This design was run with modified .lib files in place of the original ASAP7 PDK's. Gate delays, capacitances and power were changed (see the excerpt below), so these are not the results of the original ASAP7. The PDK's .lef, .gds and wire RC files are unchanged.

<file path="src/rtl/lif_layer.sv">
// Layer of leaky integrate-and-fire neurons: per timestep, serially accumulates
// the weights of the active input spikes, then applies fire/leak/refractory rules.
module lif_layer #(
    parameter int unsigned NUM_INPUTS = 4,
    parameter int unsigned NUM_NODES  = 4,
    parameter int unsigned W_WIDTH    = 8,
    parameter int unsigned V_WIDTH    = 16,
    parameter int          THRESHOLD  = 100,
    parameter int unsigned LEAK_SHIFT = 2,
    parameter int unsigned REFRACT    = 2,
    localparam int unsigned IW = (NUM_INPUTS > 1) ? $clog2(NUM_INPUTS) : 1,
    localparam int unsigned NW = (NUM_NODES > 1) ? $clog2(NUM_NODES) : 1
) (
    input  logic                  clk_i,
    input  logic                  rst_ni,
    input  logic                  w_we_i,
    input  logic [IW-1:0]         w_in_i,
    input  logic [NW-1:0]         w_node_i,
    input  logic [W_WIDTH-1:0]    w_data_i,
    input  logic                  in_valid_i,
    output logic                  in_ready_o,
    input  logic [NUM_INPUTS-1:0] in_spikes_i,
    output logic                  out_valid_o,
    output logic [NUM_NODES-1:0]  nodes_o
);

    localparam int unsigned RW = (REFRACT > 0) ? $clog2(REFRACT + 1) : 1;
    localparam logic signed [V_WIDTH-1:0] V_MAX = {1'b0, {(V_WIDTH - 1){1'b1}}};
    localparam logic signed [V_WIDTH-1:0] V_MIN = {1'b1, {(V_WIDTH - 1){1'b0}}};
    localparam logic signed [V_WIDTH-1:0] V_TH  = V_WIDTH'(THRESHOLD);
    localparam logic [RW-1:0]             REF_INIT = RW'(REFRACT);
    localparam logic [IW-1:0]             IDX_LAST = IW'(NUM_INPUTS - 1);

    typedef enum logic [1:0] {IDLE, ACCUM, FIRE, OUT} state_e;

    state_e                     state_q, state_d;
    logic [IW-1:0]              idx_q, idx_d;
    logic [NUM_INPUTS-1:0]      spikes_q, spikes_d;
    logic signed [V_WIDTH-1:0]  v_q [NUM_NODES];
    logic signed [V_WIDTH-1:0]  v_d [NUM_NODES];
    logic [RW-1:0]              ref_q [NUM_NODES];
    logic [RW-1:0]              ref_d [NUM_NODES];
    logic signed [W_WIDTH-1:0]  w_q [NUM_INPUTS][NUM_NODES];
    logic signed [W_WIDTH-1:0]  w_d [NUM_INPUTS][NUM_NODES];
    logic                       out_valid_q, out_valid_d;
    logic [NUM_NODES-1:0]       nodes_q, nodes_d;

    // Add at one extra bit, then clamp to the representable range.
    function automatic logic signed [V_WIDTH-1:0] sat_add(
        input logic signed [V_WIDTH-1:0] v,
        input logic signed [W_WIDTH-1:0] w
    );
        logic signed [V_WIDTH:0] sum;
        sum = $signed({v[V_WIDTH-1], v}) +
              $signed({{(V_WIDTH + 1 - W_WIDTH){w[W_WIDTH-1]}}, w});
        if (sum[V_WIDTH] != sum[V_WIDTH-1]) begin
            return sum[V_WIDTH] ? V_MIN : V_MAX;
        end
        return sum[V_WIDTH-1:0];
    endfunction

    assign in_ready_o  = (state_q == IDLE) && rst_ni;
    assign out_valid_o = out_valid_q;
    assign nodes_o     = nodes_q;

    // Weight store: writes land at the edge, so a same-cycle ACCUM read sees the old value.
    always_comb begin
        w_d = w_q;
        if (w_we_i && (32'(w_in_i) < NUM_INPUTS) && (32'(w_node_i) < NUM_NODES)) begin
            w_d[w_in_i][w_node_i] = w_data_i;
        end
    end

    always_comb begin
        state_d     = state_q;
        idx_d       = idx_q;
        spikes_d    = spikes_q;
        v_d         = v_q;
        ref_d       = ref_q;
        out_valid_d = 1'b0;
        nodes_d     = '0;
        case (state_q)
            IDLE: begin
                if (in_valid_i && in_ready_o) begin
                    spikes_d = in_spikes_i;
                    idx_d    = '0;
                    state_d  = ACCUM;
                end
            end
            ACCUM: begin
                if (spikes_q[idx_q]) begin
                    for (int n = 0; n < NUM_NODES; n++) begin
                        if (ref_q[n] == '0) begin
                            v_d[n] = sat_add(v_q[n], w_q[idx_q][n]);
                        end
                    end
                end
                if (idx_q == IDX_LAST) begin
                    state_d = FIRE;
                end else begin
                    idx_d = idx_q + 1'b1;
                end
            end
            FIRE: begin
                for (int n = 0; n < NUM_NODES; n++) begin
                    if (ref_q[n] != '0) begin
                        ref_d[n] = ref_q[n] - 1'b1;
                        v_d[n]   = '0;
                    end else if (v_q[n] >= V_TH) begin
                        nodes_d[n] = 1'b1;
                        v_d[n]     = '0;
                        ref_d[n]   = REF_INIT;
                    end else begin
                        v_d[n] = v_q[n] - (v_q[n] >>> LEAK_SHIFT);
                    end
                end
                out_valid_d = 1'b1;
                state_d     = OUT;
            end
            OUT: begin
                state_d = IDLE;
            end
            default: begin
                state_d = IDLE;
            end
        endcase
    end

    always_ff @(posedge clk_i or negedge rst_ni) begin
        if (!rst_ni) begin
            state_q     <= IDLE;
            idx_q       <= '0;
            spikes_q    <= '0;
            out_valid_q <= 1'b0;
            nodes_q     <= '0;
            for (int n = 0; n < NUM_NODES; n++) begin
                v_q[n]   <= '0;
                ref_q[n] <= '0;
            end
            for (int i = 0; i < NUM_INPUTS; i++) begin
                for (int n = 0; n < NUM_NODES; n++) begin
                    w_q[i][n] <= '0;
                end
            end
        end else begin
            state_q     <= state_d;
            idx_q       <= idx_d;
            spikes_q    <= spikes_d;
            out_valid_q <= out_valid_d;
            nodes_q     <= nodes_d;
            v_q         <= v_d;
            ref_q       <= ref_d;
            w_q         <= w_d;
        end
    end

endmodule

</file>
<file path="config.mk">
export PLATFORM = asap7
export DESIGN_NAME = lif_layer
export DESIGN_NICKNAME = d
export VERILOG_FILES = /design/src/rtl/lif_layer.sv
export SDC_FILE = /design/constraint.sdc
export NUM_CORES = 1
export LEC_CHECK = 0
export ABC_AREA = 1
export BC_NLDM_LIB_FILES = /design/modified/asap7sc7p5t_AO_RVT_FF_nldm_211120.lib /design/modified/asap7sc7p5t_INVBUF_RVT_FF_nldm_220122.lib /design/modified/asap7sc7p5t_OA_RVT_FF_nldm_211120.lib /design/modified/asap7sc7p5t_SIMPLE_RVT_FF_nldm_211120.lib /design/modified/asap7sc7p5t_SEQ_RVT_FF_nldm_220123.lib
export BUFFER_PORTS_ARGS = -buffer_cell BUFx4_ASAP7_75t_R
export CAP_MARGIN = 10
export CORE_UTILIZATION = 65
export CORNER = BC
export DETAILED_ROUTE_END_ITERATION = 8
export GPL_ROUTABILITY_DRIVEN = 0
export GPL_TIMING_DRIVEN = 1
export HOLD_SLACK_MARGIN = 10.0
export PLACE_DENSITY_LB_ADDON = 0.08
export SYNTH_ARGS = -nofsm -noshare
export SYNTH_HDL_FRONTEND = slang
export SYNTH_SLANG_ARGS = --single-unit
</file>
<file path="constraint.sdc">
# times in ps, capacitances in fF
create_clock -name clk_i -period 310 [get_ports clk_i]
set_input_delay 31 -clock clk_i [delete_from_list [all_inputs] [get_ports clk_i]]
set_output_delay 31 -clock clk_i [all_outputs]
set_load 3 [all_outputs]
</file>
<file path="asap7_excerpts/config.mk">
# Excerpt of asap7/config.mk
# The design's config.mk overrides what is set with ?=.
export DONT_USE_CELLS          = *x1p*_ASAP7* *xp*_ASAP7*
export DONT_USE_CELLS          += SDF* ICG*
export PLACE_DENSITY ?= 0.60
export MIN_ROUTING_LAYER       ?= M2
export MIN_CLK_ROUTING_LAYER   ?= M4
export MAX_ROUTING_LAYER       ?= M7
</file>
<file path="asap7_excerpts/tech.lef">
# Excerpt of asap7/lef/asap7_tech_1x_201209.lef
LAYER M1
  TYPE ROUTING ;
  DIRECTION VERTICAL ;
  PITCH 0.036 ;
  WIDTH 0.018 ;
END M1
LAYER M2
  TYPE ROUTING ;
  DIRECTION HORIZONTAL ;
  WIDTH 0.018 ;
  PITCH 0.045 0.036 ;
END M2
LAYER M3
  TYPE ROUTING ;
  DIRECTION VERTICAL ;
  PITCH 0.036 ;
  WIDTH 0.018 ;
END M3
LAYER M4
  TYPE ROUTING ;
  DIRECTION HORIZONTAL ;
  PITCH 0.048 ;
  WIDTH 0.024 ;
END M4
LAYER M5
  TYPE ROUTING ;
  DIRECTION VERTICAL ;
  PITCH 0.048 ;
  WIDTH 0.024 ;
END M5
LAYER M6
  TYPE ROUTING ;
  DIRECTION HORIZONTAL ;
  PITCH 0.064 ;
  WIDTH 0.032 ;
END M6
LAYER M7
  TYPE ROUTING ;
  DIRECTION VERTICAL ;
  PITCH 0.064 ;
  WIDTH 0.032 ;
  TYPE ROUTING ;
  DIRECTION VERTICAL ;
END M7
# Excerpt of asap7/lef/asap7sc7p5t_28_R_1x_220121a.lef
SITE asap7sc7p5t
  CLASS CORE ;
  SIZE 0.054 BY 0.270 ;
END asap7sc7p5t
</file>
<file path="asap7_excerpts/setRC.tcl">
# Excerpt of asap7/setRC.tcl
# kohm/um and fF/um, for estimates until the routed wires are extracted.
set_layer_rc -layer M2 -resistance 4.62311E-02 -capacitance 1.84542E-01
set_layer_rc -layer M3 -resistance 3.63251E-02 -capacitance 1.53955E-01
set_layer_rc -layer M4 -resistance 2.03083E-02 -capacitance 1.89434E-01
set_layer_rc -layer M5 -resistance 1.93005E-02 -capacitance 1.71593E-01
set_layer_rc -layer M6 -resistance 1.18619E-02 -capacitance 1.76146E-01
set_layer_rc -layer M7 -resistance 1.25311E-02 -capacitance 1.47030E-01
set_wire_rc -signal -resistance 3.23151E-02 -capacitance 1.73323E-01
set_wire_rc -clock -resistance 5.13971E-02 -capacitance 1.44549E-01
</file>
<file path="asap7_excerpts/modified/cells.lib">
/* modified .lib (not the original values) */
/* An excerpt, not the whole library; the values are the modified ones that the flow read. Cells:
   for some kinds of gate, the type with the most instances after synthesis of the first run. It
   also covers part of the worst setup path after layout of the first run. Delay tables are given
   for some arcs of that path, cut to the rows and columns near its slews and loads. Where several
   tables fit an arc's edges, the slowest sets its delay; tables that set no delay on this path are
   left out. Further tables are examples, with their first few index points only. All files have the
   units and conditions of the first. Everything else is left out. */
/* /design/modified/asap7sc7p5t_AO_RVT_FF_nldm_211120.lib (modified) */
library (asap7sc7p5t_AO_RVT_FF_nldm_211120) {
  delay_model : table_lookup;
  capacitive_load_unit (1,ff);
  leakage_power_unit : "1pW";
  time_unit : "1ps";
  voltage_unit : "1V";
  nom_voltage : 0.77;
  lu_table_template (delay_template_7x7_x1) {
    variable_1 : input_net_transition;
    variable_2 : total_output_net_capacitance;
  }
  power_lut_template (power_template_7x7_x1) {
    variable_1 : input_transition_time;
    variable_2 : total_output_net_capacitance;
  }
  cell (AOI21x1_ASAP7_75t_R) {
    area : 0.11664;
    leakage_power () {
      value : 68.6737;
    }
    pin (Y) {
      direction : output;
      function : "(!A1 * !B) + (!A2 * !B)";
      timing () {
        related_pin : "A1";
        timing_sense : negative_unate;
        timing_type : combinational;
        cell_fall (delay_template_7x7_x1) {
          index_1 ("10, 20, 40");
          index_2 ("1.44, 2.88");
          values ( \
            "5.73417, 7.54887", \
            "7.23986, 9.38723", \
            "9.13589, 11.9753" \
          );
        }
      }
      internal_power () {
        related_pin : "B";
        when : "(!A1 * !A2)";
        rise_power (power_template_7x7_x1) {
          index_1 ("5, 10, 20");
          index_2 ("0.36, 0.72, 1.44");
          values ( \
            "0.360528, 0.365836, 0.371353", \
            "0.354461, 0.357406, 0.3626", \
            "0.359173, 0.360226, 0.362116" \
          );
        }
      }
    }
    pin (A1) {
      direction : input;
      capacitance : 1.09102;
    }
    pin (A2) {
      direction : input;
      capacitance : 0.958998;
    }
    pin (B) {
      direction : input;
      capacitance : 1.09263;
    }
  }
}
/* /design/modified/asap7sc7p5t_INVBUF_RVT_FF_nldm_220122.lib (modified) */
library (asap7sc7p5t_INVBUF_RVT_FF_nldm_211120) {
  lu_table_template (delay_template_7x7_x1) {
    variable_1 : input_net_transition;
    variable_2 : total_output_net_capacitance;
  }
  cell (BUFx2_ASAP7_75t_R) {
    area : 0.0729;
    leakage_power () {
      value : 64.3642;
    }
    pin (Y) {
      direction : output;
      function : "A";
    }
    pin (A) {
      direction : input;
      capacitance : 0.450093;
    }
  }
  cell (BUFx6f_ASAP7_75t_R) {
    area : 0.1458;
    pin (Y) {
      direction : output;
      function : "A";
      timing () {
        related_pin : "A";
        timing_sense : positive_unate;
        timing_type : combinational;
        cell_rise (delay_template_7x7_x1) {
          index_1 ("10, 20, 40");
          index_2 ("2.88, 5.76, 11.52, 23.04");
          values ( \
            "12.5001, 14.1564, 17.0102, 22.2953", \
            "14.9846, 16.6601, 19.5262, 24.8434", \
            "18.3883, 20.1108, 23.0487, 28.364" \
          );
        }
      }
    }
    pin (A) {
      direction : input;
      capacitance : 1.03986;
    }
  }
  cell (INVx1_ASAP7_75t_R) {
    area : 0.04374;
    leakage_power () {
      value : 25.1145;
    }
    pin (Y) {
      direction : output;
      function : "!A";
    }
    pin (A) {
      direction : input;
      capacitance : 0.492276;
    }
  }
  cell (INVx8_ASAP7_75t_R) {
    area : 0.1458;
    pin (Y) {
      direction : output;
      function : "!A";
      timing () {
        related_pin : "A";
        timing_sense : negative_unate;
        timing_type : combinational;
        cell_fall (delay_template_7x7_x1) {
          index_1 ("5, 10, 20");
          index_2 ("11.52, 23.04, 46.08");
          values ( \
            "6.0142, 9.1859, 15.4807", \
            "7.42526, 10.5835, 16.8942", \
            "9.34616, 13.3015, 19.7854" \
          );
        }
      }
    }
    pin (A) {
      direction : input;
      capacitance : 3.6874;
    }
  }
}
/* /design/modified/asap7sc7p5t_OA_RVT_FF_nldm_211120.lib (modified) */
library (asap7sc7p5t_OA_RVT_FF_nldm_211120) {
  lu_table_template (delay_template_7x7_x1) {
    variable_1 : input_net_transition;
    variable_2 : total_output_net_capacitance;
  }
  cell (OAI21x1_ASAP7_75t_R) {
    area : 0.11664;
    leakage_power () {
      value : 64.1022;
    }
    pin (Y) {
      direction : output;
      function : "(!A1 * !A2) + (!B)";
      timing () {
        related_pin : "A2";
        timing_sense : negative_unate;
        timing_type : combinational;
        cell_fall (delay_template_7x7_x1) {
          index_1 ("20, 40, 80, 160");
          index_2 ("0.72, 1.44, 2.88");
          values ( \
            "9.36943, 11.3727, 14.97", \
            "11.3886, 13.8632, 18.1201", \
            "13.7538, 16.9322, 22.3518", \
            "16.2319, 20.4968, 27.6554" \
          );
        }
      }
    }
    pin (A1) {
      direction : input;
      capacitance : 0.855055;
    }
    pin (A2) {
      direction : input;
      capacitance : 0.744455;
    }
    pin (B) {
      direction : input;
      capacitance : 0.951434;
    }
  }
}
/* /design/modified/asap7sc7p5t_SIMPLE_RVT_FF_nldm_211120.lib (modified) */
library (asap7sc7p5t_SIMPLE_RVT_FF_nldm_250407) {
  lu_table_template (delay_template_7x7) {
    variable_1 : input_net_transition;
    variable_2 : total_output_net_capacitance;
  }
  power_lut_template (power_template_7x7) {
    variable_1 : input_transition_time;
    variable_2 : total_output_net_capacitance;
  }
  cell (AND2x2_ASAP7_75t_R) {
    area : 0.08748;
    cell_leakage_power : 75.8533;
    leakage_power () {
      value : 75.8533;
    }
    pin (Y) {
      direction : output;
      function : "(A * B)";
      timing () {
        related_pin : "B";
        timing_sense : positive_unate;
        timing_type : combinational;
        cell_fall (delay_template_7x7) {
          index_1 ("5, 10, 20, 40");
          index_2 ("2.88, 5.76");
          values ( \
            "9.86529, 12.1957", \
            "10.8671, 13.1997", \
            "12.8086, 15.1514", \
            "15.8286, 18.2306" \
          );
        }
      }
    }
    pin (A) {
      direction : input;
      capacitance : 0.492008;
    }
    pin (B) {
      direction : input;
      capacitance : 0.502;
    }
  }
  cell (FAx1_ASAP7_75t_R) {
    area : 0.20412;
    pin (CON) {
      direction : output;
      function : "(!A * !B) + (!A * !CI) + (!B * !CI)";
      timing () {
        related_pin : "CI";
        timing_sense : negative_unate;
        timing_type : combinational;
        when : "(!A * B)";
        cell_rise (delay_template_7x7) {
          index_1 ("10, 20, 40");
          index_2 ("0.72, 1.44");
          values ( \
            "8.79112, 11.0964", \
            "10.6093, 12.9043", \
            "13.5922, 16.3829" \
          );
        }
      }
    }
    pin (SN) {
      direction : output;
      function : "(A * B * !CI) + (A * !B * CI) + (!A * B * CI) + (!A * !B * !CI)";
    }
    pin (A) {
      direction : input;
      capacitance : 1.96155;
    }
    pin (B) {
      direction : input;
      capacitance : 2.1523;
    }
    pin (CI) {
      direction : input;
      capacitance : 1.58524;
    }
  }
  cell (MAJx2_ASAP7_75t_R) {
    area : 0.13122;
    cell_leakage_power : 121.792;
    leakage_power () {
      value : 121.792;
    }
    pin (Y) {
      direction : output;
      function : "(A * B) + (A * C) + (B * C)";
    }
    pin (A) {
      direction : input;
      capacitance : 0.633685;
    }
    pin (B) {
      direction : input;
      capacitance : 1.20067;
    }
    pin (C) {
      direction : input;
      capacitance : 1.03398;
    }
  }
  cell (NAND2x1_ASAP7_75t_R) {
    area : 0.08748;
    cell_leakage_power : 54.7671;
    leakage_power () {
      value : 54.7671;
    }
    pin (Y) {
      direction : output;
      function : "(!A) + (!B)";
      timing () {
        related_pin : "B";
        timing_sense : negative_unate;
        timing_type : combinational;
        cell_fall (delay_template_7x7) {
          index_1 ("10, 20, 40");
          index_2 ("0.72, 1.44, 2.88");
          values ( \
            "6.52533, 8.44919, 11.6197", \
            "7.90279, 10.4566, 14.515", \
            "9.46454, 12.8918, 18.26" \
          );
        }
      }
    }
    pin (A) {
      direction : input;
      capacitance : 0.960292;
    }
    pin (B) {
      direction : input;
      capacitance : 0.961689;
    }
  }
  cell (NOR2x1_ASAP7_75t_R) {
    area : 0.08748;
    cell_leakage_power : 27.5237;
    leakage_power () {
      value : 27.5237;
    }
    pin (Y) {
      direction : output;
      function : "(!A * !B)";
      internal_power () {
        related_pin : "B";
        rise_power (power_template_7x7) {
          index_1 ("5, 10, 20");
          index_2 ("0.72, 1.44");
          values ( \
            "0.553638, 0.566433", \
            "0.539413, 0.550023", \
            "0.536899, 0.542283" \
          );
        }
      }
    }
    pin (A) {
      direction : input;
      capacitance : 0.860658;
    }
    pin (B) {
      direction : input;
      capacitance : 0.87231;
    }
  }
  cell (NOR3x1_ASAP7_75t_R) {
    area : 0.16038;
    pin (Y) {
      direction : output;
      function : "(!A * !B * !C)";
      timing () {
        related_pin : "A";
        timing_sense : negative_unate;
        timing_type : combinational;
        cell_rise (delay_template_7x7) {
          index_1 ("5, 10");
          index_2 ("11.52, 23.04");
          values ( \
            "26.5881, 49.3166", \
            "27.6894, 50.3902" \
          );
        }
      }
    }
    pin (A) {
      direction : input;
      capacitance : 1.13383;
    }
    pin (B) {
      direction : input;
      capacitance : 1.10323;
    }
    pin (C) {
      direction : input;
      capacitance : 1.07219;
    }
  }
  cell (OR2x2_ASAP7_75t_R) {
    area : 0.08748;
    cell_leakage_power : 59.8074;
    leakage_power () {
      value : 59.8074;
    }
    pin (Y) {
      direction : output;
      function : "(A) + (B)";
      timing () {
        related_pin : "A";
        timing_sense : positive_unate;
        timing_type : combinational;
        cell_rise (delay_template_7x7) {
          index_1 ("5, 10, 20");
          index_2 ("1.44, 2.88, 5.76");
          values ( \
            "15.9977, 18.6357, 23.286", \
            "17.7457, 20.3768, 25.0358", \
            "21.0402, 23.6712, 28.3179" \
          );
        }
      }
    }
    pin (A) {
      direction : input;
      capacitance : 0.556895;
    }
    pin (B) {
      direction : input;
      capacitance : 0.554881;
    }
  }
  cell (TIEHIx1_ASAP7_75t_R) {
    area : 0.04374;
    cell_leakage_power : 0.484314;
    leakage_power () {
      value : 0.484314;
    }
    pin (H) {
      direction : output;
      function : "1";
    }
  }
  cell (XOR2x2_ASAP7_75t_R) {
    area : 0.16038;
    cell_leakage_power : 94.632;
    leakage_power () {
      value : 94.632;
    }
    pin (Y) {
      direction : output;
      function : "(A * !B) + (!A * B)";
      timing () {
        related_pin : "A";
        timing_sense : non_unate;
        timing_type : combinational;
        cell_rise (delay_template_7x7) {
          index_1 ("5, 10, 20");
          index_2 ("1.44, 2.88");
          values ( \
            "25.3486, 28.1855", \
            "26.9587, 29.8002", \
            "29.7591, 32.6029" \
          );
        }
      }
    }
    pin (A) {
      direction : input;
      capacitance : 0.796661;
    }
    pin (B) {
      direction : input;
      capacitance : 0.865392;
    }
  }
}
/* /design/modified/asap7sc7p5t_SEQ_RVT_FF_nldm_220123.lib (modified) */
library (asap7sc7p5t_SEQ_RVT_FF_nldm_220123) {
  lu_table_template (delay_template_7x7) {
    variable_1 : input_net_transition;
    variable_2 : total_output_net_capacitance;
  }
  power_lut_template (passive_power_template_7x1) {
    variable_1 : input_transition_time;
  }
  cell (DFFASRHQNx1_ASAP7_75t_R) {
    area : 0.37908;
    leakage_power () {
      value : 154.444;
    }
    pin (QN) {
      direction : output;
      function : "IQN";
      timing () {
        related_pin : "CLK";
        timing_sense : non_unate;
        timing_type : rising_edge;
        cell_rise (delay_template_7x7) {
          index_1 ("10, 20, 40");
          index_2 ("0.72, 1.44");
          values ( \
            "36.9206, 40.321", \
            "39.5201, 42.9208", \
            "43.303, 46.6905" \
          );
        }
      }
    }
    pin (CLK) {
      direction : input;
      capacitance : 0.392459;
      internal_power () {
        when : "(!D * !RESETN * !SETN * !QN)";
        rise_power (passive_power_template_7x1) {
          index_1 ("5, 10, 20");
          values ( \
            "0.411435, 0.405482, 0.399716" \
          );
        }
      }
    }
    pin (D) {
      direction : input;
      capacitance : 0.486275;
    }
    pin (RESETN) {
      direction : input;
      capacitance : 0.626269;
    }
    pin (SETN) {
      direction : input;
      capacitance : 0.908279;
    }
    ff (IQN,IQNN) {
      clear : "!SETN";
      clocked_on : "CLK";
      next_state : "!D";
      preset : "!RESETN";
    }
  }
}
</file>
The following results are with the modified .lib, not the original.
# [Word-level counts from Yosys, hierarchy flattened]
# Index checks and enable logic that the tools add are counted.
[op_classes] n_addsub=13 n_lt_le_gt_ge=10 eq_ne=16 n_mux=76 bitwise=3 reduce_logical=30
[op_table] cell="16-bit two-way mux" count=24
[op_table] cell="128-bit bitwise mux" count=1
[op_table] cell="64-bit one-hot mux with 2 select lines" count=1
[op_table] cell="32-bit two-way mux" count=3
[op_table] cell="16-bit by 8-bit adder with 17-bit output" count=4
[op_table] cell="32-bit binary-select mux with 2-bit select" count=1
[op_table] cell="32-bit demux with 2-bit select" count=1
[op_table] cell="16-bit by 8-bit >= comparator with 1-bit output (second input constant)" count=4
[op_table] cell="64-bit two-way mux" count=1
[op_table] cell="16-bit by 14-bit subtractor with 16-bit output" count=4
[op_table] cell="1-bit two-way mux" count=26
[op_table] cell="2-bit two-way mux" count=12
[op_table] cell="2-bit nonzero test" count=10
[op_table] cell="8-bit demux with 2-bit select" count=1
[op_table] cell="3-bit AND reduction" count=5
[op_table] cell="2-bit inequality test (second input constant)" count=7
[op_table] cell="2-bit AND reduction" count=6
[op_table] cell="2-bit zero test" count=5
[op_table] cell="3-bit >= comparator (second input constant)" count=3
[op_table] cell="2-bit NOT with 3-bit output" count=3
[op_table] cell="8-bit two-way mux" count=1
[op_table] cell="2-bit one-hot mux with 4 select lines" count=1
[op_table] cell="2-bit by 1-bit subtractor with 2-bit output (second input constant)" count=4
[op_table] cell="2-bit equality test (second input constant)" count=3
[op_table] cell="other kinds (10)" count=17
[totals] ff_bits=213 in_bits=20 output_inout_bits=6 wordCells=177

# [Longest topological paths before layout]
# Gate-level depths: netlist of the first run.
[depth] word_depth=14 ltp_mapped=23 ltp_nobuf=20

# [Least setup slack after synthesis of the first run]
# OpenSTA, ideal clock, no wires.
[synth_path] path_kind="register -> register" start="register idx_q[0]" end="register v_q[54] (netlist name)" setup_ps=14.1 arrival_ps=245.3 required_ps=295.9 path_slack_ps=50.7 path_stages_with_launch=23 path_buffers=4 synth_period_minus_slack_ps=259.3 path_cell_list="DFFASRHQNx1 > BUFx12f > INVx8 > BUFx12f > BUFx12f > AOI21x1 > NAND2x2 > AOI21x1 > INVx1 > FAx1 > INVx1 > NOR3x1 > INVx1 > AOI21x1 > AOI21x1 > NOR2x1 > NOR2x1 > NOR2x1 > INVx2 > BUFx6f > AOI21x1 > OAI21x1 > AOI21x1"
[synth_via] elab_chain_len=14 word_cells_on_any_way=20 cone_classes="add/sub: 1; eq/ne: 2; mux: 15; bitwise: 1; reduce/logical: 1"
[synth_lines] item="from (decl)" line="37" text="logic [IW-1:0] idx_q, idx_d;"
[synth_lines] item="from (signal assigned)" line="147" text="idx_q <= idx_d;"
[synth_lines] item="2-bit NOT with 3-bit output (implied by the code)" line="94" text="v_d[n] = sat_add(v_q[n], w_q[idx_q][n]);"
[synth_lines] item="32-bit binary-select mux with 2-bit select" line="94"
[synth_lines] item="32-bit two-way mux (2 in series)"
[synth_lines] item="16-bit by 8-bit adder with 17-bit output" line="54" text="sum = $signed({v[V_WIDTH-1], v}) +"
[synth_lines] item="1-bit inequality test" line="56" text="if (sum[V_WIDTH] != sum[V_WIDTH-1]) begin"
[synth_lines] item="1-bit two-way mux" line="56"
[synth_lines] item="1-bit two-way mux" line="93" text="if (ref_q[n] == '0) begin"
[synth_lines] item="1-bit two-way mux" line="91" text="if (spikes_q[idx_q]) begin"
[synth_lines] item="1-bit two-way mux" line="82" text="case (state_q)"
[synth_lines] item="16-bit two-way mux" line="59" text="return sum[V_WIDTH-1:0];"
[synth_lines] item="16-bit two-way mux" line="93"
[synth_lines] item="64-bit two-way mux" line="91"
[synth_lines] item="64-bit one-hot mux with 2 select lines" line="82"
[synth_lines] item="to (signal assigned)" line="151" text="v_q <= v_d;"
[synth_lines] item="to (decl)" line="39" text="logic signed [V_WIDTH-1:0] v_q [NUM_NODES];"
# Several ways; a longest one is shown, not always the timed one. The select of a mux whose other input is x is not followed.
# A chain may end at the register's enable or synchronous reset.

# [Worst setup path after layout of the first run]
[layout_path] start="register idx_q[0]" end="register v_q[32] (netlist name)"
# The elaborated chain is that of the path after synthesis.

# [The excerpt's cells in the synthesized netlist of the first run]
[synth_cell_usage] cell_type="AOI21x1" count=447 area_um2=52.138
[synth_cell_usage] cell_type="NOR2x1" count=415 area_um2=36.304
[synth_cell_usage] cell_type="INVx1" count=320 area_um2=13.997
[synth_cell_usage] cell_type="DFFASRHQNx1" count=213 area_um2=80.744
[synth_cell_usage] cell_type="AND2x2" count=198 area_um2=17.321
[synth_cell_usage] cell_type="NAND2x1" count=159 area_um2=13.909
[synth_cell_usage] cell_type="BUFx2" count=106 area_um2=7.727
[synth_cell_usage] cell_type="OAI21x1" count=73 area_um2=8.515
[synth_cell_usage] cell_type="XOR2x2" count=67 area_um2=10.745
[synth_cell_usage] cell_type="MAJx2" count=26 area_um2=3.412
[synth_cell_usage] cell_type="BUFx6f" count=18 area_um2=2.624
[synth_cell_usage] cell_type="FAx1" count=16 area_um2=3.266
[synth_cell_usage] cell_type="NOR3x1" count=15 area_um2=2.406
[synth_cell_usage] cell_type="OR2x2" count=4 area_um2=0.350
[synth_cell_usage] cell_type="INVx8" count=1 area_um2=0.146
[synth_cell_usage] cell_type="TIEHIx1" count=1 area_um2=0.044
[synth_cell_usage] cell_type="types not in the excerpt (27)" count=509 area_um2=55.579
[synth_cell_usage] cell_type="total" count=2588 area_um2=309.227

# [Worst setup path after layout of the first run, arc by arc]
# Extracted parasitics: loads include the wires, and delays are computed at the effective capacitance, not at the whole load.
[layout_path_start] path_kind="register -> register" launch_clk_at_ps=60.3
[layout_path_arcs] cell_type="DFFASRHQNx1" pins="CLK->QN" edge_in_out="rise->rise" input_wire_delay_ps=0.0 input_slew_ps=10.3 output_load_fF=1.20 arc_delay_ps=39.2 t_out_ps=99.6
[layout_path_arcs] cell_type="BUFx6f" pins="A->Y" edge_in_out="rise->rise" input_wire_delay_ps=0.1 input_slew_ps=15.9 output_load_fF=8.46 arc_delay_ps=16.5 t_out_ps=116.2
[layout_path_arcs] cell_type="INVx8" pins="A->Y" edge_in_out="rise->fall" input_wire_delay_ps=1.2 input_slew_ps=13.0 output_load_fF=40.44 arc_delay_ps=8.8 t_out_ps=126.2
[layout_path_arcs] cell_type="BUFx3" pins="A->Y" edge_in_out="fall->fall" input_wire_delay_ps=14.6 input_slew_ps=52.4 output_load_fF=5.69 arc_delay_ps=27.3 t_out_ps=168.1
[layout_path_arcs] cell_type="AOI21x1" pins="A2->Y" edge_in_out="fall->rise" input_wire_delay_ps=0.6 input_slew_ps=14.3 output_load_fF=1.04 arc_delay_ps=6.5 t_out_ps=175.1
[layout_path_arcs] cell_type="NAND2x1" pins="B->Y" edge_in_out="rise->fall" input_wire_delay_ps=0.1 input_slew_ps=10.4 output_load_fF=1.79 arc_delay_ps=9.3 t_out_ps=184.4
[layout_path_arcs] cell_type="AOI21x1" pins="A1->Y" edge_in_out="fall->rise" input_wire_delay_ps=0.1 input_slew_ps=12.9 output_load_fF=2.22 arc_delay_ps=7.8 t_out_ps=192.4
[layout_path_arcs] cell_type="INVx1" pins="A->Y" edge_in_out="rise->fall" input_wire_delay_ps=0.2 input_slew_ps=15.1 output_load_fF=1.69 arc_delay_ps=8.8 t_out_ps=201.4
[layout_path_arcs] cell_type="FAx1" pins="CI->CON" edge_in_out="fall->rise" input_wire_delay_ps=0.1 input_slew_ps=11.1 output_load_fF=0.56 arc_delay_ps=8.5 t_out_ps=210.0
[layout_path_arcs] cell_type="INVx1" pins="A->Y" edge_in_out="rise->fall" input_wire_delay_ps=0.0 input_slew_ps=17.1 output_load_fF=2.32 arc_delay_ps=10.8 t_out_ps=220.8
[layout_path_arcs] cell_type="NOR3x1" pins="C->Y" edge_in_out="fall->rise" input_wire_delay_ps=0.1 input_slew_ps=14.2 output_load_fF=0.61 arc_delay_ps=7.7 t_out_ps=228.7
[layout_path_arcs] cell_type="INVx1" pins="A->Y" edge_in_out="rise->fall" input_wire_delay_ps=0.0 input_slew_ps=10.2 output_load_fF=2.61 arc_delay_ps=9.7 t_out_ps=238.4
[layout_path_arcs] cell_type="AOI21x1" pins="A2->Y" edge_in_out="fall->rise" input_wire_delay_ps=0.3 input_slew_ps=14.2 output_load_fF=2.83 arc_delay_ps=9.4 t_out_ps=248.0
[layout_path_arcs] cell_type="AO21x1" pins="A1->Y" edge_in_out="rise->rise" input_wire_delay_ps=0.2 input_slew_ps=13.8 output_load_fF=3.28 arc_delay_ps=13.0 t_out_ps=261.3
[layout_path_arcs] cell_type="AOI21x1" pins="A1->Y" edge_in_out="rise->fall" input_wire_delay_ps=0.3 input_slew_ps=14.3 output_load_fF=2.51 arc_delay_ps=7.7 t_out_ps=269.3
[layout_path_arcs] cell_type="AND2x2" pins="B->Y" edge_in_out="fall->fall" input_wire_delay_ps=0.3 input_slew_ps=10.7 output_load_fF=3.31 arc_delay_ps=11.2 t_out_ps=280.9
[layout_path_arcs] cell_type="NOR3x1" pins="A->Y" edge_in_out="fall->rise" input_wire_delay_ps=0.3 input_slew_ps=7.4 output_load_fF=14.17 arc_delay_ps=31.0 t_out_ps=312.2
[layout_path_arcs] cell_type="OAI21x1" pins="A2->Y" edge_in_out="rise->fall" input_wire_delay_ps=3.3 input_slew_ps=71.0 output_load_fF=1.01 arc_delay_ps=14.4 t_out_ps=329.9
[layout_path_arcs] cell_type="AOI21x1" pins="A2->Y" edge_in_out="fall->rise" input_wire_delay_ps=0.1 input_slew_ps=19.3 output_load_fF=0.53 arc_delay_ps=6.1 t_out_ps=336.1
[layout_path_end] arrival_ps=336.1 required_ps=354.9 path_slack_ps=18.8

The following results are with the modified .lib, not the original.
==> results of run 1 <==
-- worst paths after layout --
check / start / end / slack, ps / cells past startpoint
max: idx_q[0] / v_q[32] / 19 / 18
min: w_data_i[7] / w_q[39] / 14 / 5
max reg2reg: idx_q[0] / v_q[32] / 19 / 18
min reg2reg: w_q[35] / w_q[35] / 40 / 2
max in group asynchronous: rst_ni / v_q[3] / 207 / 5
min in group asynchronous: rst_ni / ref_q[1] / 16 / 4
-- cell families after synthesis --
family | Yosys count | share of synthesized area
AND/OR/NAND/NOR | 918 | 0.2700
AO/OA/AOI/OAI | 830 | 0.3016
buffers and inverters | 487 | 0.09529
flip-flops | 213 | 0.2611
XOR/XNOR | 97 | 0.05031
adder cells (fa/ha/maj) | 42 | 0.02159
other | 1 | 0.0001414
-- metrics by stage --
| step | util | setup slack (ps) | instances | hold WS [ps] | cell area [sq um] |
|---|---|---|---|---|---|
| floorplan | - | 50.67 | 2800 | 14.77 | 318.5 |
| global route | 0.6941 | 11.92 | 2942 | 11.38 | 326.3 |
| CTS | 0.6937 | 8.467 | 2941 | 10.46 | 326.1 |
| global placement | 0.6712 | 19.30 | 2870 | 38.64 | 315.5 |
| detailed placement | 0.6712 | 16.65 | 2870 | 38.78 | 315.5 |
| finish | 0.6941 | 18.77 | 2942 | 13.52 | 326.3 |
-- flip-flops by register name, indices dropped and copies added (netlist names) --
name	cells
idx_q	2
nodes_o	4
out_valid_o	1
ref_q	8
spikes_q	4
state_q	2
v_q	64
w_q	128
-- worst reg2reg max path, stage by stage, from the launching register on --
cell and delay [ps]:
DFFASRHQNx1 39, BUFx6f 17, INVx8 10, BUFx3 42, AOI21x1 7, NAND2x1 9, AOI21x1 8, INVx1 9
FAx1 9, INVx1 11, NOR3x1 8, INVx1 10, AOI21x1 10, AO21x1 13, AOI21x1 8, AND2x2 12
NOR3x1 31, OAI21x1 18, AOI21x1 6
-- final cells by class --
class | instances | share of cell area
Sequential cell | 213 | 0.2475
Clock inverter | 6 | 0.004111
Multi-Input combinational cell | 1887 | 0.6100
Timing Repair Buffer | 111 | 0.03182
Clock buffer | 22 | 0.01859
Tap cell | 160 | 0.01430
Inverter | 330 | 0.04513
Tie cell | 213 | 0.02855
-- per-layer routing --
layer	routed length, microns	GRT usage
M4	646	0.01733
M7	0	0
M3	3158	0.2819
M6	0	0
M5	85	0.01418
M2	2289	0.3364
-- placed cells by master, fill, tap and decap left out, types with 4 or more instances in the layout --
master / n
AOI21x1: 447
NOR2x1: 415
INVx1: 319
AO21x1: 213
DFFASRHQNx1: 213
TIEHIx1: 213
AND2x2: 198
NAND2x1: 158
AND3x1: 84
OAI21x1: 73
XOR2x2: 67
OA21x2: 46
BUFx2: 43
XNOR2x2: 30
BUFx3: 27
MAJx2: 26
BUFx4: 25
AOI221x1: 21
NAND2x2: 20
AOI22x1: 16
FAx1: 16
BUFx6f: 16
NOR3x1: 15
BUFx16f: 14
INVx2: 8
AOI211x1: 6
AND4x1: 5
BUFx8: 5
AND5x1: 4
NOR2x2: 4
OR2x2: 4
AO31x2: 4
-- timing repair --
action                     in CTS  in global routing
setup endpoints to repair       0                 18
setup buffers                   0                  1
hold buffers                   43                  0
hold endpoints to repair      206                  0
resized for setup               0                  1
==> flow_summary.toml, run 1 <==
[sta]
setup_viol = 0
rsz0062_at_grt = "no"
tightest_slew_ps = 113.5
post-route-period-util = 0.9395
finalMaxSlewViolations = 0
fin_skew_ps = 5.502
fmax_ghz = 3.434
max_slew_margin = 0.6453
fin_crit_ps = 291.2
final.setup.tns_ps = 0
hold_viol = 0

[clocking]
clk_latency_ps = 62
cts_tree = "built"
cts.sinks = 213
cts_made_buffers = 16
clkTransAtPathRegs_ps = 11
cts_buffer_depth = 3
htree_levels = 1
root_buffer = "BUFx8"

[drt]
num_vias = 21890
dr.pass1.iters = 4
ant_nets = 0
vias_per_cell = 7.441
route.detailed.drc = 0
drt-total-wl_mm = 6.180
wl_per_cell_microns = 2.101
drt_iter0_markers = 455

[finish]
layout-drive-gt1-share = 0.1991
multi_input_area_sq_um = 199.0
fill_cells = 2581
antenna_cells = 0
nets = 2808
synthToLayoutAreaGrowth_pct = 5.512
register_area_sq_um = 80.74

[critical_path]
crit_path_end_kind = "flop"
worstPathCellList = "BUFx6f > INVx8 > BUFx3 > AOI21x1 > NAND2x1 > AOI21x1 > INVx1 > FAx1 > INVx1 > NOR3x1 > INVx1 > AOI21x1 > AO21x1 > AOI21x1 > AND2x2 > NOR3x1 > OAI21x1 > AOI21x1"
critPathTopFamily = "buffers and inverters"
critPathArrivalTime_ps = 336
max_stage_delay_ps = 39
cp.buffers_inverters = 6
path_common_cell = "AOI21x1"
worstSetupPathType = "flop to flop"
slowest_stage = "DFFASRHQNx1"
required_ps = 355
cp-start-kind = "flop"
path_max_fanout = 35

[yosys]
ys_types = 43
yosys.cell_count.top_type = "AOI21x1"
syn_inst = 2588
synth_top_area_cell = "DFFASRHQNx1"
yosysSeqAreaShare = 0.2611
yosysTopAreaCellShare = 0.2611
ys_warn_count = 1
synth_flop_cell = "DFFASRHQNx1"
synth_seq_cells = 213
synthTopCellsByCount = "447 x AOI21x1, 415 x NOR2x1, 320 x INVx1"
synth.avg_cell_area_sq_um = 0.1195
synth.area.top_cells = "DFFASRHQNx1 26%, AOI21x1 17%, NOR2x1 12%, AO21x1 6.0%, AND2x2 5.6%"
ys_async_sr_fraction = 1.000
netlist_area_sq_um = 309.2

[floorplanning]
coreArea_sq_um = 470.1
die_x_microns = 23.81
die_area_sq_um = 567.0
ios = 26
die_y_microns = 23.81
placementRows = 80
start_util = 0.6578

[placed_design]
dpl.hpwl_mm = 4.708
port_buffers = 25

[global_route]
grt_usage = 0.1338
grt_pass1_wl_mm = 10.11
grt_max_degree = 53
grt_pass1_vias = 20160
overflow = 0

[job]
drv_cap = 0

[hold_path]
hold_path.class = "input pin to flop"

[outcome]
outcome = "finished, final reports clean"
Power of run 1 is left out: the tool's default activity adds up to more than one toggle a clock period on the data nets, which glitch-free logic cannot reach.
==> run 2: changes to the inputs <==
--- a/config.mk
+++ b/config.mk
@@ -9,6 +9,7 @@
 export BC_NLDM_LIB_FILES = /design/modified/asap7sc7p5t_AO_RVT_FF_nldm_211120.lib /design/modified/asap7sc7p5t_INVBUF_RVT_FF_nldm_220122.lib /design/modified/asap7sc7p5t_OA_RVT_FF_nldm_211120.lib /design/modified/asap7sc7p5t_SIMPLE_RVT_FF_nldm_211120.lib /design/modified/asap7sc7p5t_SEQ_RVT_FF_nldm_220123.lib
 export BUFFER_PORTS_ARGS = -buffer_cell BUFx4_ASAP7_75t_R
 export CAP_MARGIN = 10
+export CORE_ASPECT_RATIO = 1.2
 export CORE_UTILIZATION = 65
 export CORNER = BC
 export DETAILED_ROUTE_END_ITERATION = 8
The following results are with the modified .lib, not the original.
==> run 2 against run 1 <==
  * Design area fell by 0.37%
  * Largest cell class unchanged
  * Wire length grew 2.0%
  * Clock skew fell by 0.27 ps
  * Non-clock buffer count grew 1
  * Critical endpoint is now v_q[25]
  * Worst hold slack better by 2.9 ps
  * Global-route usage grew 0.053 points
  * First-iteration DRC count down 35%
==> flow_summary.toml, run 2 (synthesis gave the netlist of run 1 again) <==
[clocking]
cts_tree = "built"
clkTransAtPathRegs_ps = 11
cts_buffer_depth = 3
cts.sinks = 213
htree_levels = 1
cts_made_buffers = 15
postCtsSetupRepairBufs = 0
clk_latency_ps = 59
root_buffer = "BUFx8"

[critical_path]
critPathArrivalTime_ps = 339
reg2reg_slack_ps = 14
path_max_fanout = 25
worst_r2r_path_depth = 17
r2r_start = "idx_q[0]"
path_common_cell = "AOI21x1"
cp-start-kind = "flop"
timing.rr.end = "v_q[25]"
cp-endpoint = "v_q[25]"
cp-startpoint = "idx_q[0]"
max_stage_delay_ps = 53
required_ps = 353
worstPathCellList = "BUFx6f > BUFx6f > NAND2x1 > NAND2x1 > AOI21x1 > INVx1 > FAx1 > INVx1 > NOR3x1 > INVx1 > AOI21x1 > AO21x1 > AOI21x1 > AND2x2 > NOR3x2 > OAI21x1 > AOI21x1"
slowest_stage = "DFFASRHQNx1"
worstSetupPathType = "flop to flop"
crit_path_end_kind = "flop"

[global_route]
grt_usage = 0.1343
grt_pass1_wl_mm = 10.16
overflow = 0
grt_pass1_vias = 20240
grt_max_degree = 86

[sta]
setup_ws_ps = 14.29
fin_skew_ps = 5.234
max_slew_margin = 0.6453
post-route-period-util = 0.9539
hold_viol = 0
fin_crit_ps = 295.7
fmax_ghz = 3.382
rsz0062_at_grt = "no"
finalMaxSlewViolations = 0
fin_hold_ws_ps = 16.44
final.setup.tns_ps = 0
tightest_slew_ps = 113.5
setup_viol = 0

[drt]
drt_iter0_markers = 296
m2Wirelength_mm = 2.253
dr.pass1.iters = 4
wl_m3_mm = 3.397
drt-total-wl_mm = 6.301
m4_wirelength_microns = 580
num_vias = 21970
ant_nets = 0
wl_per_cell_microns = 2.132
vias_per_cell = 7.436
top_layer_used = "M6"
route.detailed.drc = 0

[placed_design]
port_buffers = 25
placed_cells = 2884
placement.setup.worst_slack_ps = 24.89
dpl.hpwl_mm = 4.712

[floorplanning]
die_y_microns = 25.89
die_x_microns = 21.91
coreArea_sq_um = 472.2
placementRows = 88
start_util = 0.6549
ios = 26
die_area_sq_um = 567.3

[finish]
stdcell_count = 2955
final_cell_mix = "447 x AOI21x1, 415 x NOR2x1, 319 x INVx1"
layout-drive-gt1-share = 0.1979
synthToLayoutAreaGrowth_pct = 5.121
largest_reg_flops = 128
antenna_cells = 0
regMostFlops = "w_q"
fill_cells = 2610
top_regs = "w_q (128), v_q (64), ref_q (8)"
final_common_cell = "AOI21x1"
nets = 2808

[outcome]
outcome = "finished, final reports clean"

[job]
drv_cap = 0

[hold_path]
hold_path.class = "input pin to flop"
## run 2: worst min-delay path by stage
stage / startpoint / to / slack [ps] / cells after the start
finish: w_data_i[7] / w_q[71] / 16 / 5
global route: w_data_i[0] / w_q[64] / 13 / 5
CTS: w_data_i[0] / w_q[64] / 12 / 5
detailed placement: w_q[35] / w_q[35] / 39 / 2
global placement: w_q[35] / w_q[35] / 39 / 2
floorplan: rst_ni / idx_q[0] / 15 / 0
## run 2: cell type report
type                    instances  area, sq um  area share
repair buffers                112        10.24     0.03149
clock buffers                  20        5.555     0.01709
flip-flops and latches        213        80.74      0.2484
multi-input cells            1887        199.0      0.6121
inverters                     330        14.73     0.04530
clock inverters                 4       0.3791    0.001166
tie cells                     213        9.317     0.02866
well taps                     176        5.132     0.01579
## run 2: what timing repair did
item	CTS	global route
gates resized for setup	0	0
endpoints found under the hold margin	170	0
hold buffers	47	0
## run 2: metrics by stage
step             util  cell area, sq um
4_1_cts        0.6885             325.1
2_1_floorplan       -             318.5
6_report       0.6885             325.1
3_3_place_gp   0.6686             315.7
5_1_grt        0.6885             325.1
3_5_place_dp   0.6686             315.7
## run 2: per-layer routing
metal	global-route usage	vias up
M1	-	8465
M2	0.3163	12320
M3	0.3024	1129
M4	0.01381	60
M5	0.01406	2
M6	0	0
M7	0	-
## run 2: critical path, delay by kind of cell, from the launching register on
family / cells / cell delay (ps)
flip-flops: 1 / 53
adder cells (fa/ha/maj): 1 / 9
buffers and inverters: 5 / 72
AO/OA/AOI/OAI: 6 / 60
AND/OR/NAND/NOR: 5 / 66
Power of run 2 is left out for the same reason.
==> run 3: changes to the inputs <==
--- a/config.mk
+++ b/config.mk
@@ -7,7 +7,7 @@
 export LEC_CHECK = 0
 export ABC_AREA = 1
 export BC_NLDM_LIB_FILES = /design/modified/asap7sc7p5t_AO_RVT_FF_nldm_211120.lib /design/modified/asap7sc7p5t_INVBUF_RVT_FF_nldm_220122.lib /design/modified/asap7sc7p5t_OA_RVT_FF_nldm_211120.lib /design/modified/asap7sc7p5t_SIMPLE_RVT_FF_nldm_211120.lib /design/modified/asap7sc7p5t_SEQ_RVT_FF_nldm_220123.lib
-export BUFFER_PORTS_ARGS = -buffer_cell BUFx4_ASAP7_75t_R
+export BUFFER_PORTS_ARGS = -buffer_cell BUFx2_ASAP7_75t_R
 export CAP_MARGIN = 10
 export CORE_ASPECT_RATIO = 1.2
 export CORE_UTILIZATION = 65
==> constraint.sdc (replaced) <==
# times in ps, capacitances in fF
create_clock -name clk_i -period 370 [get_ports clk_i]
set_input_delay 37 -clock clk_i [delete_from_list [all_inputs] [get_ports clk_i]]
set_output_delay 37 -clock clk_i [all_outputs]
set_load 3 [all_outputs]
The following results are with the modified .lib, not the original.
==> run 3 against run 2 <==
  * First-iteration DRC count up 17%
  * Critical endpoint is now v_q[4]
  * Wire length is 3.9% lower
  * Clock-buffer cell count rose by 2
  * Via count fell by 0.77%
  * Register-to-register slack improved by 18 ps
==> flow_summary.toml, run 3 (synthesis gave the netlist of run 1 again) <==
[drt]
num_vias = 21800
route.detailed.drc = 0
dr.pass1.iters = 4
vias_per_cell = 7.487
ant_nets = 0
wl_per_cell_microns = 2.080
drt-total-wl_mm = 6.056
drt_iter0_markers = 346

[floorplanning]
die_y_microns = 25.89
start_util = 0.6549
ios = 26
coreArea_sq_um = 472.2
placementRows = 88
die_x_microns = 21.91
die_area_sq_um = 567.3

[hold_path]
hold-path-cell-count = 3
min_from = "w_data_i[5]"
min_delay_worst_endpoint = "w_q[101]"
hold_path.class = "input pin to flop"

[job]
drv_cap = 0

[clocking]
cts_made_buffers = 15
cts_buffer_depth = 3
cts.sinks = 213
htree_levels = 1
cts_tree = "built"
root_buffer = "BUFx8"
clk_latency_ps = 60
clkTransAtPathRegs_ps = 12
postCtsSetupRepairBufs = 0

[sta]
hold_viol = 0
final.setup.tns_ps = 0
fmax_ghz = 2.963
rsz0062_at_grt = "no"
max_slew_margin = 0.4698
post-route-period-util = 0.9121
fin_skew_ps = 6.681
fin_crit_ps = 337.5
setup_viol = 0
tightest_slew_ps = 169.7
finalMaxSlewViolations = 0

[finish]
final_common_cell = "AOI21x1"
register_area_sq_um = 80.74
nets = 2764
largest_reg_flops = 128
final_cell_mix = "447 x AOI21x1, 415 x NOR2x1, 319 x INVx1"
fill_cells = 2681
multi_input_area_sq_um = 199.0
layout-drive-gt1-share = 0.1853
synthToLayoutAreaGrowth_pct = 3.682
regMostFlops = "w_q"
antenna_cells = 0
top_regs = "w_q (128), v_q (64), ref_q (8)"

[global_route]
overflow = 0
grt_usage = 0.1299
grt_pass1_vias = 20260
grt_max_degree = 92
grt_pass1_wl_mm = 9.950

[critical_path]
worst_r2r_path_depth = 16
critPathArrivalTime_ps = 380
path_common_cell = "NOR2x1"
critPathTopFamily = "simple AND/OR/NAND/NOR gates"
crit_path_end_kind = "flop"
worstPathCellList = "INVx8 > NOR2x1 > INVx1 > NAND2x1 > AND3x1 > NOR2x1 > NOR2x1 > AND2x2 > NAND2x1 > NOR2x1 > NOR2x1 > NOR2x1 > INVx2 > AOI21x1 > OAI21x1 > AOI21x1"
worstSetupPathType = "flop to flop"
cp.buffers_inverters = 3
slowest_stage = "DFFASRHQNx1"
path_max_fanout = 66
required_ps = 412
cp-start-kind = "flop"
reg2reg_slack_ps = 33
r2r_start = "idx_q[0]"
max_stage_delay_ps = 70
timing.rr.end = "v_q[4]"

[outcome]
outcome = "finished, final reports clean"

[placed_design]
port_buffers = 25
dpl.hpwl_mm = 4.566
-- run 3: layout make-up --
type                            instances  area share
Clock buffer                           22     0.01842
Timing Repair Buffer                   68     0.01719
Tie cell                              213     0.02906
Clock inverter                          3   0.0009550
Tap cell                              176     0.01601
Inverter                              330     0.04593
Sequential cell                       213      0.2518
Multi-Input combinational cell       1887      0.6206
-- run 3: routing by layer --
layer  routed length, microns  global-route usage  part of all wire
M3                       3242              0.2887              0.54
M6                          3                   0           0.00050
M7                          0                   0                 0
M2                       2157              0.3049              0.36
M5                         71             0.01371             0.012
M4                        581             0.01948             0.096
-- run 3: how the worst max path moves through the flow --
| stage | slack (ps) | to | cells past startpoint | startpoint |
|---|---|---|---|---|
| 2_1_floorplan | 111 | v_q[54] | 22 | idx_q[0] |
| 3_3_place_gp | 47 | v_q[13] | 16 | idx_q[0] |
| 3_5_place_dp | 42 | v_q[13] | 16 | idx_q[0] |
| 4_1_cts | 39 | v_q[13] | 16 | idx_q[0] |
| 5_1_grt | 20 | v_q[13] | 16 | idx_q[0] |
| 6_report | 33 | v_q[4] | 16 | idx_q[0] |
-- run 3: per-stage QoR --
stage | cell area [sq um] | util | setup slack [ps] | hold slack, ps | instances
global route | 320.6 | 0.6790 | 19.93 | 11.58 | 2912
floorplan | 318.5 | - | 110.7 | 20.77 | 2800
global placement | 312.5 | 0.6619 | 47.47 | 38.68 | 2861
CTS | 320.5 | 0.6789 | 38.97 | 11.66 | 2911
detailed placement | 312.5 | 0.6619 | 42.24 | 38.66 | 2861
finish | 320.6 | 0.6790 | 32.52 | 14.19 | 2912
-- run 3: what timing repair did --
action | 4_1_cts | 5_1_grt
hold buffers | 25 | 1
setup endpoints to repair | 0 | 0
resized for setup | 0 | 0
hold endpoints to repair | 160 | 1
-- run 3: worst min-delay path, stage by stage --
cell and delay, ps:
BUFx2 10, BUFx2 22, AO21x1 13
Power of run 3 is left out for the same reason.
